--- config.mk ---
export PLATFORM = ihp-sg13g2
export DESIGN_NAME = board_state_writer_flat
export DESIGN_NICKNAME = d
export VERILOG_FILES = /design/src/rtl/board_state_if.sv /design/src/rtl/board_state_writer.sv /design/src/flat_wrapper.sv
export SDC_FILE = /design/constraint.sdc
export NUM_CORES = 1
export LEC_CHECK = 0
export ABC_CLOCK_PERIOD_IN_PS = 1730
export BUFFER_PORTS_ARGS = -buffer_cell sg13g2_buf_2
export CELL_PAD_IN_SITES_DETAIL_PLACEMENT = 0
export CELL_PAD_IN_SITES_GLOBAL_PLACEMENT = 1
export CORE_ASPECT_RATIO = 0.5
export CORE_MARGIN = 20
export CORE_UTILIZATION = 25
export DETAILED_ROUTE_END_ITERATION = 7
export PLACE_DENSITY = 0.6
export SYNTH_ARGS = -nofsm -noshare
export SYNTH_HDL_FRONTEND = slang
export SYNTH_SLANG_ARGS = --single-unit
export TNS_END_PERCENT = 30
--- constraint.sdc ---
create_clock -name clk -period 1.73 [get_ports clk]
set_input_delay 0.173 -clock clk [delete_from_list [all_inputs] [get_ports clk]]
set_output_delay 0.173 -clock clk [all_outputs]
set_load 0.01 [all_outputs]
--- src/rtl/board_state_if.sv ---
// Command and RAM write-port bundle for the board state writer.
// Names follow the icon state RAM's own port names.
interface board_state_if;
  logic       init_req;
  logic       move_req;
  logic [4:0] src_idx;
  logic [4:0] dst_idx;
  logic       cap_valid;
  logic [4:0] cap_idx;
  logic [7:0] piece;
  logic [7:0] locX_state;
  logic [7:0] locY_state;
  logic [7:0] update_state;
  logic       wea_state_ram;
  logic       busy;
  logic       done;
  logic       err;

  modport master (
    output init_req, move_req, src_idx, dst_idx, cap_valid, cap_idx, piece,
    input  locX_state, locY_state, update_state, wea_state_ram, busy, done, err
  );

  modport slave (
    input  init_req, move_req, src_idx, dst_idx, cap_valid, cap_idx, piece,
    output locX_state, locY_state, update_state, wea_state_ram, busy, done, err
  );
endinterface

--- src/rtl/board_state_writer.sv ---
// Turns init/move commands into SET/WR write pairs on the icon state RAM port.
// Coordinates and value are registered when a SET state is entered and held through WR.
module board_state_writer (
  input  logic         clk,
  input  logic         reset_n,
  board_state_if.slave bus
);

  typedef enum logic [3:0] {
    IDLE, INIT_SET, INIT_WR, DST_SET, DST_WR,
    SRC_SET, SRC_WR, CAP_SET, CAP_WR, DONE
  } state_t;

  localparam logic [7:0] PITCH      = 8'h0e;
  localparam logic [7:0] EMPTY      = 8'h00;
  localparam logic [7:0] RED_MAN    = 8'h01;
  localparam logic [7:0] BLACK_MAN  = 8'h02;
  localparam logic [7:0] RED_KING   = 8'h03;
  localparam logic [7:0] BLACK_KING = 8'h04;

  // Even rows start on the odd column, odd rows on column 0: col = 2*slot + (row even).
  function automatic logic [7:0] sq_x(input logic [4:0] idx);
    logic [7:0] col;
    col = {5'd0, idx[1:0], ~idx[2]};
    return PITCH * col;
  endfunction

  function automatic logic [7:0] sq_y(input logic [4:0] idx);
    return PITCH * {5'd0, idx[4:2]};
  endfunction

  function automatic logic [7:0] init_value(input logic [4:0] idx);
    if (idx < 5'd12)      return RED_MAN;
    else if (idx < 5'd20) return EMPTY;
    else                  return BLACK_MAN;
  endfunction

  function automatic logic [7:0] promote(input logic [7:0] p, input logic [4:0] idx);
    if (p == RED_MAN && idx[4:2] == 3'd7)        return RED_KING;
    else if (p == BLACK_MAN && idx[4:2] == 3'd0) return BLACK_KING;
    else                                         return p;
  endfunction

  state_t     state, next_state;
  logic [4:0] src_q, cap_q, init_idx;
  logic       cap_valid_q;
  logic [7:0] loc_x, loc_y, update;
  logic       err_q;

  logic       load, accept_init, accept_move, reject, move_ok;
  logic [4:0] tgt_idx;
  logic [7:0] tgt_val;

  assign move_ok = (bus.src_idx != bus.dst_idx) &&
                   !(bus.cap_valid && (bus.cap_idx == bus.src_idx ||
                                       bus.cap_idx == bus.dst_idx));

  // NOTE: every always_comb output gets a default first, so no path can infer a latch.
  always_comb begin
    next_state  = state;
    load        = 1'b0;
    tgt_idx     = '0;
    tgt_val     = EMPTY;
    accept_init = 1'b0;
    accept_move = 1'b0;
    reject      = 1'b0;
    unique case (state)
      IDLE: begin
        if (bus.init_req) begin
          accept_init = 1'b1;
          next_state  = INIT_SET;
          load        = 1'b1;
          tgt_idx     = 5'd0;
          tgt_val     = init_value(5'd0);
        end else if (bus.move_req) begin
          if (move_ok) begin
            accept_move = 1'b1;
            next_state  = DST_SET;
            load        = 1'b1;
            tgt_idx     = bus.dst_idx;
            tgt_val     = promote(bus.piece, bus.dst_idx);
          end else begin
            reject = 1'b1;
          end
        end
      end
      INIT_SET: next_state = INIT_WR;
      INIT_WR: begin
        if (init_idx == 5'd31) begin
          next_state = DONE;
        end else begin
          next_state = INIT_SET;
          load       = 1'b1;
          tgt_idx    = init_idx + 5'd1;
          tgt_val    = init_value(init_idx + 5'd1);
        end
      end
      DST_SET: next_state = DST_WR;
      DST_WR: begin
        next_state = SRC_SET;
        load       = 1'b1;
        tgt_idx    = src_q;
      end
      SRC_SET: next_state = SRC_WR;
      SRC_WR: begin
        if (cap_valid_q) begin
          next_state = CAP_SET;
          load       = 1'b1;
          tgt_idx    = cap_q;
        end else begin
          next_state = DONE;
        end
      end
      CAP_SET: next_state = CAP_WR;
      CAP_WR:  next_state = DONE;
      DONE:    next_state = IDLE;
      default: next_state = IDLE;
    endcase
  end

  // NOTE: sequential state uses non-blocking assignments so all registers update from pre-edge values.
  always_ff @(posedge clk or negedge reset_n) begin
    if (!reset_n) begin
      state       <= IDLE;
      src_q       <= '0;
      cap_q       <= '0;
      cap_valid_q <= 1'b0;
      init_idx    <= '0;
      loc_x       <= '0;
      loc_y       <= '0;
      update      <= '0;
      err_q       <= 1'b0;
    end else begin
      state <= next_state;
      err_q <= reject;
      if (load) begin
        loc_x  <= sq_x(tgt_idx);
        loc_y  <= sq_y(tgt_idx);
        update <= tgt_val;
      end
      if (accept_move) begin
        src_q       <= bus.src_idx;
        cap_q       <= bus.cap_idx;
        cap_valid_q <= bus.cap_valid;
      end
      if (accept_init)          init_idx <= '0;
      else if (state == INIT_WR) init_idx <= init_idx + 5'd1;
    end
  end

  // Strobe decodes straight from the state register so reset drops it asynchronously.
  assign bus.wea_state_ram = (state == INIT_WR) || (state == DST_WR) ||
                             (state == SRC_WR)  || (state == CAP_WR);
  assign bus.busy          = (state != IDLE);
  assign bus.done          = (state == DONE);
  assign bus.err           = err_q;
  assign bus.locX_state    = loc_x;
  assign bus.locY_state    = loc_y;
  assign bus.update_state  = update;

endmodule
--- src/flat_wrapper.sv ---
// flat-port wrapper written by rule: the top's interface ports become plain ports
module board_state_writer_flat 
  (clk, reset_n, bus_init_req, bus_move_req, bus_src_idx, bus_dst_idx, bus_cap_valid, bus_cap_idx, bus_piece, bus_locX_state, bus_locY_state, bus_update_state, bus_wea_state_ram, bus_busy, bus_done, bus_err);
  board_state_if bus_i ();
  input  logic clk;
  input  logic reset_n;
  input wire logic [$bits(bus_i.init_req)-1:0] bus_init_req;
  input wire logic [$bits(bus_i.move_req)-1:0] bus_move_req;
  input wire logic [$bits(bus_i.src_idx)-1:0] bus_src_idx;
  input wire logic [$bits(bus_i.dst_idx)-1:0] bus_dst_idx;
  input wire logic [$bits(bus_i.cap_valid)-1:0] bus_cap_valid;
  input wire logic [$bits(bus_i.cap_idx)-1:0] bus_cap_idx;
  input wire logic [$bits(bus_i.piece)-1:0] bus_piece;
  output wire logic [$bits(bus_i.locX_state)-1:0] bus_locX_state;
  output wire logic [$bits(bus_i.locY_state)-1:0] bus_locY_state;
  output wire logic [$bits(bus_i.update_state)-1:0] bus_update_state;
  output wire logic [$bits(bus_i.wea_state_ram)-1:0] bus_wea_state_ram;
  output wire logic [$bits(bus_i.busy)-1:0] bus_busy;
  output wire logic [$bits(bus_i.done)-1:0] bus_done;
  output wire logic [$bits(bus_i.err)-1:0] bus_err;
  assign bus_i.init_req = bus_init_req;
  assign bus_i.move_req = bus_move_req;
  assign bus_i.src_idx = bus_src_idx;
  assign bus_i.dst_idx = bus_dst_idx;
  assign bus_i.cap_valid = bus_cap_valid;
  assign bus_i.cap_idx = bus_cap_idx;
  assign bus_i.piece = bus_piece;
  assign bus_locX_state = bus_i.locX_state;
  assign bus_locY_state = bus_i.locY_state;
  assign bus_update_state = bus_i.update_state;
  assign bus_wea_state_ram = bus_i.wea_state_ram;
  assign bus_busy = bus_i.busy;
  assign bus_done = bus_i.done;
  assign bus_err = bus_i.err;
  board_state_writer u_core (.clk(clk), .reset_n(reset_n), .bus(bus_i));
endmodule
Yosys cells after proc, flatten, opt, wreduce, memory -nomap -nowiden:

Cells that the tools add are included.

* add/sub/neg operators: 1
* multiply operators: 2
* magnitude comparators: 2
* equal/unequal tests: 18
* multiplexer cells: 37
* bitwise gates (word level): 1
* reduce and logical (&&, ||, !) cells: 14

Operator list (number)
* 8-bit 2-to-1 mux: 7
* 4-bit one-hot mux with 9 select lines: 1
* 5-bit 2-to-1 mux: 7
* 4-bit 2-to-1 mux: 5
* 5-bit one-hot mux with 4 select lines: 1
* 4-bit by 3-bit equality test with 1-bit output (second input constant): 4
* 8-bit one-hot mux with 2 select lines: 1
* 1-bit 2-to-1 mux: 13
* 3-bit by 3-bit multiplier with 6-bit output (first input constant): 2
* 5-bit equality test: 2
* 4-bit by 2-bit equality test with 1-bit output (second input constant): 2
* 4-bit equality test (second input constant): 2
* 8-bit by 1-bit equality test with 1-bit output (second input constant): 1
* 8-bit by 2-bit equality test with 1-bit output (second input constant): 1
* 5-bit by 1-bit adder with 5-bit output (second input constant): 1
* 5-bit equality test (second input constant): 1
* 5-bit by 4-bit < comparator with 1-bit output (second input constant): 1
* 5-bit < comparator (second input constant): 1
* 5-bit inequality test: 1
* 4-bit by 1-bit equality test with 1-bit output (second input constant): 1
* 1-bit logical AND: 4
* 4-bit logical NOT: 1
* 1-bit logical OR: 4
* 1-bit one-hot mux with 4 select lines: 1
* 10 further kinds: 10

* register bits after elaboration: 41
* input port bits: 28

Logic depth before layout (Yosys ltp):

Gate-level depths: netlist (run 1).

* depth after elaboration: 11
* depth in mapped cells: 9
* depth with buffers taken out: 7

Worst setup path before layout (run 1):

Ideal clock, no wire load.

* path type: register to register
* start point: register u_core.state[2]
* end point: register u_core.loc_x[3], in the netlist u_core.bus.locX_state[3]
* setup time: 128 ps
* data arrival time: 1179 ps
* slack: 423 ps
* cell stages (with the launch flop): 10
* path buffers: 2
* clock period less this slack: 1307 ps
* cell sequence: dfrbpq_1 -> buf_8 -> nor4_2 -> nand2_2 -> a21oi_2 -> and2_1 -> buf_8 -> a221oi_1 -> nand2b_1 -> a22oi_1

* cells in the longest elaborated chain, start to end: 4
* elaborated cells between the ends (all ways): 8

Ends and longest elaborated chain
* start, declared: line board_state_writer.sv:44 `state_t state, next_state;`
* start signal, assigned: line board_state_writer.sv:134 `state <= next_state;`
* 4-bit by 3-bit equality test with 1-bit output, or another cell as far along: line board_state_writer.sv:67 `unique case (state)`
* 5-bit one-hot mux with 4 select lines: line board_state_writer.sv:67
* 1-bit NOT: line board_state_writer.sv:24 `col = {5'd0, idx[1:0], ~idx[2]};`
* 3-bit by 3-bit multiplier with 6-bit output: line board_state_writer.sv:25 `return PITCH * col;`
* end signal, assigned: line board_state_writer.sv:137 `loc_x <= sq_x(tgt_idx);`
* end, declared: line board_state_writer.sv:47 `logic [7:0] loc_x, loc_y, update;`

Several ways; a longest one is shown, not always the timed one.
A chain may end at the register's enable or synchronous reset.

Worst setup path after layout (run 1):

* start point: register u_core.state[0]
* end point: register u_core.loc_x[3], in the netlist u_core.bus.locX_state[3]

The elaborated chain is that of the path after synthesis.

==> flow_summary_export.csv, run 1 <==
group,metric,value,unit
layout,nets,350,
detailed_routing,avgRoutedWirePerCell,28.1,um
pwr,peakVddDrop,4.43,mV
run,max-cap-violations,0,
timing,rsz0062_at_grt,"no",
logic_synthesis,avgSynthCellArea,16.7,um^2
detailed_routing,via_count,1942,
timing,hold_viol_final,0,
clock_network,cts.sinks,41,
detailed_routing,drt_wl_total,9.20,mm
clock_network,cts_buffers,9,
hold_path,hold_class,"input port to flip-flop",
layout,drive_gt1_share,22.0,%
timing,post-route-period-util,85.7,%
setup_path,r2r-end,"u_core.bus.locX_state[3]$_DFFE_PN0P_",
logic_synthesis,synth_cells,253,
global_routing,grt_pass1_wl,14.4,mm
timing,worstMarginPinSlew,0.388,ns
place,pre_cts_slack,0.145,ns
timing,maxSlewHeadroom,84.5,%
timing,max_freq,674,MHz
timing,fin_tns_setup,0,ns
setup_path,end_kind,"flip-flop",
floorplan,die_x,224,um
setup_path,slowest_delay,0.34,ns
layout,instances_no_fill,327,
clock_network,insertion_delay,0.17,ns
detailed_routing,drcViolationCount,0,
logic_synthesis,syn_area,4230,um^2
clock_network,cts.repair.resized,0,
logic_synthesis,yosys_warnings,1,
setup_path,crit_chain,"nor4_2 > nand3_1 > a21oi_1 > a221oi_1 > nor2b_2 > nand2b_1 > a22oi_1",
place,hpwl,7.53,mm
run_status,status,"finished, final reports clean",
setup_path,worstPathRequired,1.78,ns
place,io_buffers,51,
timing,final.setup.worst_slack,0.247,ns
logic_synthesis,synth.top_cells.by_area,"dfrbpq_1 (48%), mux2_1 (4.7%), xor2_1 (4.5%), nor2_1 (4.3%), o21ai_1 (3.2%)",
timing,drv_fanout,0,
clock_network,postCtsHoldBufs,0,
clock_network,cts_tree,"built",
floorplan,core_area,15900,um^2
floorplan,die-area,29500,um^2
floorplan,rows,23,
floorplan,n_tap_cell,0,
timing,finalSetupViolCount,0,
floorplan,initial_core_util,26.5,%
floorplan,num_io_pins,56,
logic_synthesis,yosys.area.top_type,"dfrbpq_1",
clock_network,path_clk_slew,0.03,ns
setup_path,critical_path_buf_inv_count,0,
global_routing,grt_usage,4.36,%
setup_path,cp-startpoint,"u_core.state[0]$_DFFE_PN0P_",
setup_path,worst_ep_arrival_time,1.53,ns
setup_path,crit_fanout,8,
pwr,power_density,806,nW/um^2
timing,finClkSkew,0.00146,ns
setup_path,regToRegStartpoint,"u_core.state[0]$_DFFE_PN0P_",
setup_path,endpoint,"u_core.bus.locX_state[3]$_DFFE_PN0P_",
logic_synthesis,yosysUniqueCellTypes,34,
logic_synthesis,synth-seq-area-share,47.5,%
global_routing,antenna_found_initial,0,
timing,period_minus_slack,1.48,ns
global_routing,grt_pass1_vias,2143,
logic_synthesis,synth_top_area_share,47.5,%
detailed_routing,ant_nets,0,
logic_synthesis,synth_seq_cells,41,
layout,areaGrowthSynthToFinish,16.8,%
timing,whs,0.199,ns
detailed_routing,drtPass1Iterations,4,
timing,drv_slew,0,
place,placed_cells,311,
setup_path,cp.depth,7,
clock_network,h-tree-depth,3,
setup_path,critPathSlowestCell,"nor4_2",
logic_synthesis,synth-main-ff-cell,"dfrbpq_1",
hold_path,hp-start,"bus_piece[5]",
floorplan,fp.dieH,132,um
setup_path,r2r_setup_slack,0.25,ns
setup_path,critical-path-top-delay-family,"simple AND/OR/NAND/NOR gates",
detailed_routing,drt_iter0_markers,71,
setup_path,criticalPathCategory,"flip-flop to flip-flop",
setup_path,rr_worst_depth,7,
clock_network,postCtsSetupBuffers,0,
setup_path,cp-start-kind,"flip-flop",
global_routing,grt_max_degree,9,
detailed_routing,via_per_inst,5.94,
layout,antenna_cells,0,
clock_network,max-clock-path-buffers,2,
layout,final_util,31.0,%
clock_network,cts_root_buf,"buf_8",
pwr,p_leak,709,nW
global_routing,grt_overflow,0,
place,finalWeightedCongestion,0.487,
-- worst register-to-register path, delay by kind of cell, from the launching register on --
| kind | cells | stage delay (ns) |
|---|---|---|
| flops | 1 | 0.24 |
| compound gates | 3 | 0.41 |
| simple gates | 4 | 0.71 |
-- routing by layer --
layer	GRT usage [%]	wire length, um	vias up
Metal1	-	-	1034
Metal2	11.0	4960	870
Metal3	6.83	4010	38
Metal4	0.0754	231	0
Metal5	0	0	-
-- synth_stat cells, drive strengths merged (3+ instances only) --
cell type and count:
dfrbpq 41, nor2 25, nand2 21, o21ai 15, inv 14, buf 13
xor2 13, a21oi 12, and2 11, mux2 11, nand3 11, a22oi 9
xnor2 9, a21o 7, nand2b 7, nor2b 7, a221oi 6, nor3 6
nor4 5, nand3b 3, or3 3
-- stage by stage --
stage / area (um^2) / total power, mW
floorplan: 4250 / 2.92
global placement: 4680 / 3.34
CTS: 4940 / 4.04
detailed placement: 4680 / 3.36
finish: 4940 / 3.98
global route: 4940 / 4.26
-- cell families after synthesis --
| kind of cell | count (synthesis) | share of synthesized area, % |
|---|---|---|
| mux | 11 | 4.72 |
| compound gates | 49 | 12.5 |
| other cells | 1 | 0.172 |
| buf+inv | 27 | 5.41 |
| simple gates | 102 | 22.1 |
| flops | 41 | 47.5 |
| xor+xnor | 22 | 7.56 |
-- worst min path at each step --
stage / depth (start not counted) / slack (ns) / to
2_1_floorplan: 0 / 0.27 / u_core.bus.err$_DFF_PN0_
5_1_grt: 3 / 0.19 / u_core.cap_q[2]$_DFFE_PN0P_
6_report: 3 / 0.20 / u_core.bus.update_state[5]$_DFFE_PN0P_
4_1_cts: 3 / 0.18 / u_core.bus.update_state[5]$_DFFE_PN0P_
3_5_place_dp: 2 / 0.28 / u_core.bus.locY_state[2]$_DFFE_PN0P_
3_3_place_gp: 2 / 0.28 / u_core.bus.update_state[2]$_DFFE_PN0P_
-- final cells by class --
class                      count  area [um^2]
tie                            4         29.0
fill                        1076        11000
sequential                    41         2010
clock inverter                 7         38.1
multi-input combinational    184         1980
clock buffer                   9          212
timing repair buffer          68          590
inverter                      14         76.2
-- report_power, final --
group	internal, mW	switching, mW
clock network	0.394	0.259
logic	0.607	0.688
registers	1.86	0.164
-- cells in the final DEF (no fill, tap or decap) --
cell type	count
o21ai_1	15
a21oi_1	10
nor2b_2	1
nor2_1	25
nand2_1	18
nand2_2	3
nor4_2	2
and2_1	11
and4_1	1
nand2b_1	7
or4_1	1
and3_1	1
nor3_2	1
a221oi_1	6
inv_1	21
or3_1	2
nand3b_1	3
a21o_1	7
buf_8	9
dfrbpq_1	41
or3_2	1
nor2b_1	6
buf_2	53
nor4_1	3
a22oi_1	9
buf_1	15
tielo	4
mux2_1	11
xnor2_1	9
a21oi_2	2
nand3_1	11
xor2_1	13
nor3_1	5
-- registers in the layout, indices dropped and copies added (netlist names) --
name                     count
u_core.bus.update_state      8
u_core.bus.locX_state        6
u_core.bus.locY_state        6
u_core.cap_q                 5
u_core.init_idx              5
u_core.src_q                 5
u_core.state                 4
u_core.bus.err               1
u_core.cap_valid_q           1
No activity file was read; power rests on OpenSTA's default activity.
==> run 2, diff against run 1 <==
--- a/config.mk
+++ b/config.mk
@@ -5,7 +5,7 @@
 export SDC_FILE = /design/constraint.sdc
 export NUM_CORES = 1
 export LEC_CHECK = 0
-export ABC_CLOCK_PERIOD_IN_PS = 1730
+export ABC_CLOCK_PERIOD_IN_PS = 1300
 export BUFFER_PORTS_ARGS = -buffer_cell sg13g2_buf_2
 export CELL_PAD_IN_SITES_DETAIL_PLACEMENT = 0
 export CELL_PAD_IN_SITES_GLOBAL_PLACEMENT = 1
@@ -13,7 +13,7 @@
 export CORE_MARGIN = 20
 export CORE_UTILIZATION = 25
 export DETAILED_ROUTE_END_ITERATION = 7
-export PLACE_DENSITY = 0.6
+export PLACE_DENSITY = 0.62
 export SYNTH_ARGS = -nofsm -noshare
 export SYNTH_HDL_FRONTEND = slang
 export SYNTH_SLANG_ARGS = --single-unit
==> constraint.sdc (replaced) <==
create_clock -name clk -period 1.3 [get_ports clk]
set_input_delay 0.13 -clock clk [delete_from_list [all_inputs] [get_ports clk]]
set_output_delay 0.13 -clock clk [all_outputs]
set_load 0.01 [all_outputs]
==> flow_summary_export.csv, run 2 (synthesis results as in run 1) <==
group,metric,value,unit
floorplan,fp.dieH,132,um
global_routing,antenna_found_initial,0,
run,max-cap-violations,0,
pwr,power_density,1040,nW/um^2
clock_network,max-clock-path-buffers,2,
global_routing,grt_busiest_layer,"Metal2",
setup_path,slowest_delay,0.20,ns
layout,nFillCells,1047,
place,placed_cells,380,
setup_path,crit_chain,"nor3_1 > nand2_2 > buf_1 > a21oi_1 > or4_1 > a21oi_2 > buf_8 > buf_1 > nor2b_1 > nor3_1",
global_routing,grt_max_degree,9,
clock_network,insertion_delay,0.17,ns
layout,final_cell_mix,"buf_1 (76), buf_2 (65), dfrbpq_1 (37), nor2_1 (23), inv_1 (20)",
pwr,seqPwrFrac,45.5,%
global_routing,grt_use_metal2,11.9,%
setup_path,worst_ep_arrival_time,1.37,ns
global_routing,metal3_usage,7.24,%
place,finalWeightedCongestion,0.491,
pwr,p_comb_share,39.6,%
setup_path,criticalPathCategory,"flip-flop to flip-flop",
floorplan,n_tap_cell,0,
pwr,power.switching,1.64,mW
clock_network,cts.sinks,41,
run_status,status,"finished, violations left",
floorplan,rows,23,
layout,instances_no_fill,405,
layout,seqCellArea,2020,um^2
detailed_routing,via_per_inst,5.56,
pwr,p_int,4.25,mW
detailed_routing,drt_iter0_markers,104,
timing,drv_fanout,0,
pwr,p_leak,670,nW
pwr,swShare,27.9,%
global_routing,grt_usage,4.64,%
timing,drv_slew,0,
floorplan,core_area,15900,um^2
layout,multi_input_area,2030,um^2
timing,finalSetupViolCount,1,
setup_path,cp-start-kind,"flip-flop",
pwr,clkPwrFrac,14.9,%
timing,period_minus_slack,1.33,ns
timing,worstMarginPinSlew,0.241,ns
detailed_routing,drt_wl_total,10.1,mm
setup_path,critPathSlowestCell,"dfrbpq_2",
pwr,fin_total_pwr,5.89,mW
timing,final.setup.worst_slack,-0.0286,ns
layout,drive_gt1_share,25.9,%
global_routing,grt_pass1_vias,2425,
place,pre_cts_slack,-0.190,ns
detailed_routing,avgRoutedWirePerCell,24.9,um
global_routing,grt_use_metal4,0,%
hold_path,hold_class,"input port to flip-flop",
clock_network,h-tree-depth,3,
clock_network,cts_root_buf,"buf_8",
timing,max_freq,753,MHz
global_routing,grt_pass1_wl,15.8,mm
detailed_routing,via_count,2250,
pwr,peakVddDrop,9.16,mV
timing,rsz0062_at_grt,"yes",
layout,largest_reg_flops,8,
floorplan,die-area,29500,um^2
timing,finClkSkew,0.00283,ns
detailed_routing,drcViolationCount,0,
global_routing,grt_overflow,0,
layout,nets,428,
place,hpwl,8.26,mm
floorplan,initial_core_util,26.5,%
clock_network,postCtsHoldBufs,0,
timing,hold_viol_final,0,
setup_path,end_kind,"flip-flop",
place,io_buffers,51,
clock_network,cts_buffers,9,
clock_network,path_clk_slew,0.03,ns
clock_network,cts_tree,"built",
layout,areaGrowthSynthToFinish,34.1,%
run_status,violations,"negative setup slack",
layout,final_common_cell,"buf_1",
layout,antenna_cells,0,
floorplan,die_x,224,um
detailed_routing,ant_nets,0,
floorplan,num_io_pins,56,
setup_path,worstPathRequired,1.34,ns
timing,post-route-period-util,102,%
timing,maxSlewHeadroom,90.4,%
setup_path,crit_fanout,5,
detailed_routing,drtPass1Iterations,4,
==> run 2: cell count changes in the layout (fill, tap and decap cells not counted), moves of 3 or more <==
cell      change
buf_8         +5
buf_2        +12
dfrbpq_1      -4
a21oi_2       +3
a21oi_1       -3
buf_1        +61
dfrbpq_2      +4
==> run 2: cell type report <==
cell class	count	share of cell area (%)
Clock buffer	9	3.75
Clock inverter	7	0.672
Inverter	14	1.38
Multi-Input combinational cell	184	35.9
Sequential cell	41	35.6
Tie cell	4	0.512
Timing Repair Buffer	146	22.2
==> run 2: path summary, 6_finish.rpt <==
| kind | startpoint | endpoint | slack [ns] | depth (start not counted) |
|---|---|---|---|---|
| worst min-delay path | bus_piece[4] | u_core.bus.update_state[4]$_DFFE_PN0P_ | 0.16 | 3 |
| max in group asynchronous | reset_n | u_core.bus.locY_state[5]$_DFFE_PN0P_ | 0.81 | 2 |
| worst max-delay path | u_core.state[2]$_DFFE_PN0P_ | u_core.bus.locY_state[3]$_DFFE_PN0P_ | -0.03 | 10 |
| worst max register to register | u_core.state[2]$_DFFE_PN0P_ | u_core.bus.locY_state[3]$_DFFE_PN0P_ | -0.03 | 10 |
| worst min register to register | u_core.bus.update_state[0]$_DFFE_PN0P_ | u_core.bus.update_state[0]$_DFFE_PN0P_ | 0.29 | 2 |
| min in group asynchronous | reset_n | u_core.state[1]$_DFFE_PN0P_ | 0.36 | 2 |
==> run 2: what timing repair did <==
action | in CTS | in global routing
cloned | 0 | 0
setup buffers | 3 | 7
resized for setup | 10 | 15
pin swaps | 1 | 9
setup endpoints to repair | 18 | 30
==> run 2: power by group through the flow <==
stage | Sequential, mW | Clock [mW] | Combinational [mW]
after floorplan | 2.72 | 0 | 1.17
after global placement | 2.69 | 0 | 2.04
after detailed placement | 2.70 | 0 | 2.08
after CTS | 2.69 | 0.902 | 2.16
after global routing | 2.73 | 0.948 | 2.59
final | 2.68 | 0.875 | 2.33
==> run 2: layer usage <==
| metal | up-vias | wire length (um) |
|---|---|---|
| Metal2 | 1011 | 5530 |
| Metal1 | 1195 | - |
| Metal4 | 0 | 294 |
| Metal3 | 44 | 4260 |
| Metal5 | - | 0 |
==> run 2: per-stage QoR <==
step	hold WS, ns	instance area [um^2]	utilization [%]	setup TNS, ns
2_1_floorplan	0.226	4250	-	-0.00508
3_3_place_gp	0.275	5230	32.8	-1.69
3_5_place_dp	0.279	5230	32.8	-2.99
4_1_cts	0.152	5520	34.6	-0.00373
5_1_grt	0.169	5670	35.5	-0.768
6_report	0.162	5670	35.5	-0.0286
==> run 2: worst max-delay path: cells and delay by family, from the launching register on <==
kind,cells,cell delay [ns]
buf+inv,3,0.30
simple gates,5,0.57
compound gates,2,0.13
flops,1,0.20
==> run 3, diff against run 2 <==
--- a/config.mk
+++ b/config.mk
@@ -5,11 +5,9 @@
 export SDC_FILE = /design/constraint.sdc
 export NUM_CORES = 1
 export LEC_CHECK = 0
-export ABC_CLOCK_PERIOD_IN_PS = 1300
 export BUFFER_PORTS_ARGS = -buffer_cell sg13g2_buf_2
 export CELL_PAD_IN_SITES_DETAIL_PLACEMENT = 0
 export CELL_PAD_IN_SITES_GLOBAL_PLACEMENT = 1
-export CORE_ASPECT_RATIO = 0.5
 export CORE_MARGIN = 20
 export CORE_UTILIZATION = 25
 export DETAILED_ROUTE_END_ITERATION = 7
==> flow_summary_export.csv, run 3 (synthesis results as in run 1) <==
group,metric,value,unit
run_status,status,"finished, final reports clean",
layout,final_common_cell,"buf_2",
setup_path,worst_ep_arrival_time,1.39,ns
pwr,p_leak,687,nW
setup_path,criticalPathCategory,"input port to flip-flop",
floorplan,num_io_pins,56,
clock_network,cts_tree,"built",
layout,areaGrowthSynthToFinish,30.9,%
layout,final_cell_mix,"buf_2 (72), buf_1 (51), dfrbpq_1 (35), nor2_1 (22), inv_1 (21)",
timing,maxSlewHeadroom,88.1,%
timing,final.setup.worst_slack,0.0210,ns
detailed_routing,drt_iter0_markers,76,
detailed_routing,ant_nets,0,
clock_network,h-tree-depth,3,
floorplan,n_tap_cell,0,
timing,drv_slew,0,
detailed_routing,drtPass1Iterations,4,
pwr,peakVddDrop,8.73,mV
clock_network,cts.sinks,41,
timing,drv_fanout,0,
detailed_routing,drcViolationCount,0,
timing,post-route-period-util,98.4,%
timing,finClkSkew,0.00584,ns
setup_path,end_kind,"flip-flop",
timing,fin_tns_setup,0,ns
clock_network,path_clk_slew,0.04,ns
global_routing,grt_overflow,0,
timing,worstMarginPinSlew,0.298,ns
place,io_buffers,51,
global_routing,grt_max_degree,9,
global_routing,grt_pass1_vias,2285,
layout,antenna_cells,0,
detailed_routing,drt_wl_total,9.77,mm
setup_path,crit_fanout,5,
detailed_routing,avgRoutedWirePerCell,25.1,um
layout,largest_reg_flops,8,
detailed_routing,via_count,2160,
setup_path,worstPathRequired,1.41,ns
clock_network,cts_buffers,9,
timing,max_freq,782,MHz
pwr,power_density,1010,nW/um^2
layout,drive_gt1_share,30.0,%
clock_network,insertion_delay,0.23,ns
timing,hold_viol_final,0,
place,pre_cts_slack,-0.132,ns
setup_path,cp-start-kind,"input port",
place,finalWeightedCongestion,0.510,
timing,rsz0062_at_grt,"yes",
floorplan,rows,33,
layout,nets,413,
pwr,fin_total_pwr,5.58,mW
clock_network,max-clock-path-buffers,2,
floorplan,fp.dieH,170,um
clock_network,cts_root_buf,"buf_4",
layout,nFillCells,1098,
run,max-cap-violations,0,
hold_path,hold_class,"input port to flip-flop",
floorplan,core_area,16200,um^2
global_routing,grt_usage,4.70,%
global_routing,antenna_found_initial,0,
floorplan,die-area,28900,um^2
global_routing,grt_pass1_wl,14.9,mm
timing,finalSetupViolCount,0,
floorplan,initial_core_util,26.1,%
place,hpwl,8.04,mm
detailed_routing,via_per_inst,5.54,
timing,period_minus_slack,1.28,ns
clock_network,postCtsHoldBufs,0,
floorplan,die_x,170,um
==> run 3: final cells by class <==
class | instances | area [um^2] | area share [%]
multi-input combinational | 184 | 2040 | 36.8
sequential | 41 | 2020 | 36.5
timing repair buffer | 131 | 1200 | 21.7
clock buffer | 9 | 131 | 2.36
inverter | 14 | 76.2 | 1.38
clock inverter | 7 | 38.1 | 0.689
tie | 4 | 29.0 | 0.525
==> run 3: worst max-delay path, stage by stage <==
cell and delay (ns):
buf_2 0.06, buf_1 0.08, xor2_1 0.12, nor3_2 0.21, a21oi_2 0.11, and2_1 0.11
a221oi_1 0.28, buf_1 0.15, nand2b_1 0.06, a22oi_1 0.06
==> run 3: metrics by stage <==
| stage | utilization [%] | cell area (um^2) | hold slack [ns] | instances |
|---|---|---|---|---|
| 5_1_grt | 34.2 | 5530 | 0.0803 | 390 |
| 3_5_place_dp | 31.8 | 5130 | 0.275 | 360 |
| 3_3_place_gp | 31.8 | 5130 | 0.277 | 360 |
| 2_1_floorplan | - | 4250 | 0.226 | 256 |
| 6_report | 34.2 | 5530 | 0.0956 | 390 |
| 4_1_cts | 32.9 | 5330 | 0.0769 | 378 |
==> run 3: final timing paths <==
path	start	to	slack, ns	cells past startpoint
worst max register to register	u_core.state[2]$_DFFE_PN0P_	u_core.bus.locX_state[3]$_DFFE_PN0P_	0.05	9
max in group asynchronous	reset_n	u_core.bus.locX_state[2]$_DFFE_PN0P_	0.81	3
worst min-delay path	bus_piece[7]	u_core.bus.update_state[7]$_DFFE_PN0P_	0.1	3
worst max-delay path	bus_src_idx[3]	u_core.bus.locX_state[3]$_DFFE_PN0P_	0.02	10
min in group asynchronous	reset_n	u_core.cap_q[2]$_DFFE_PN0P_	0.15	1
worst min register to register	u_core.bus.locX_state[6]$_DFFE_PN0P_	u_core.bus.locX_state[6]$_DFFE_PN0P_	0.28	2
==> run 3: report_power, final <==
| part | internal, mW | total [mW] | switching (mW) |
|---|---|---|---|
| Clock | 0.270 | 0.574 | 0.303 |
| Combinational | 1.26 | 2.32 | 1.06 |
| Sequential | 2.49 | 2.69 | 0.204 |
==> run 3: what timing repair did <==
item	4_1_cts	5_1_grt
pin swaps	1	15
endpoints found under the setup margin	24	31
setup buffers	2	12
resized for setup	2	30
==> run 3: per-layer routing <==
layer,GRT usage [%],routed length [um]
Metal5,0,0
Metal4,0.0160,145
Metal3,7.81,4450
Metal2,11.4,5180
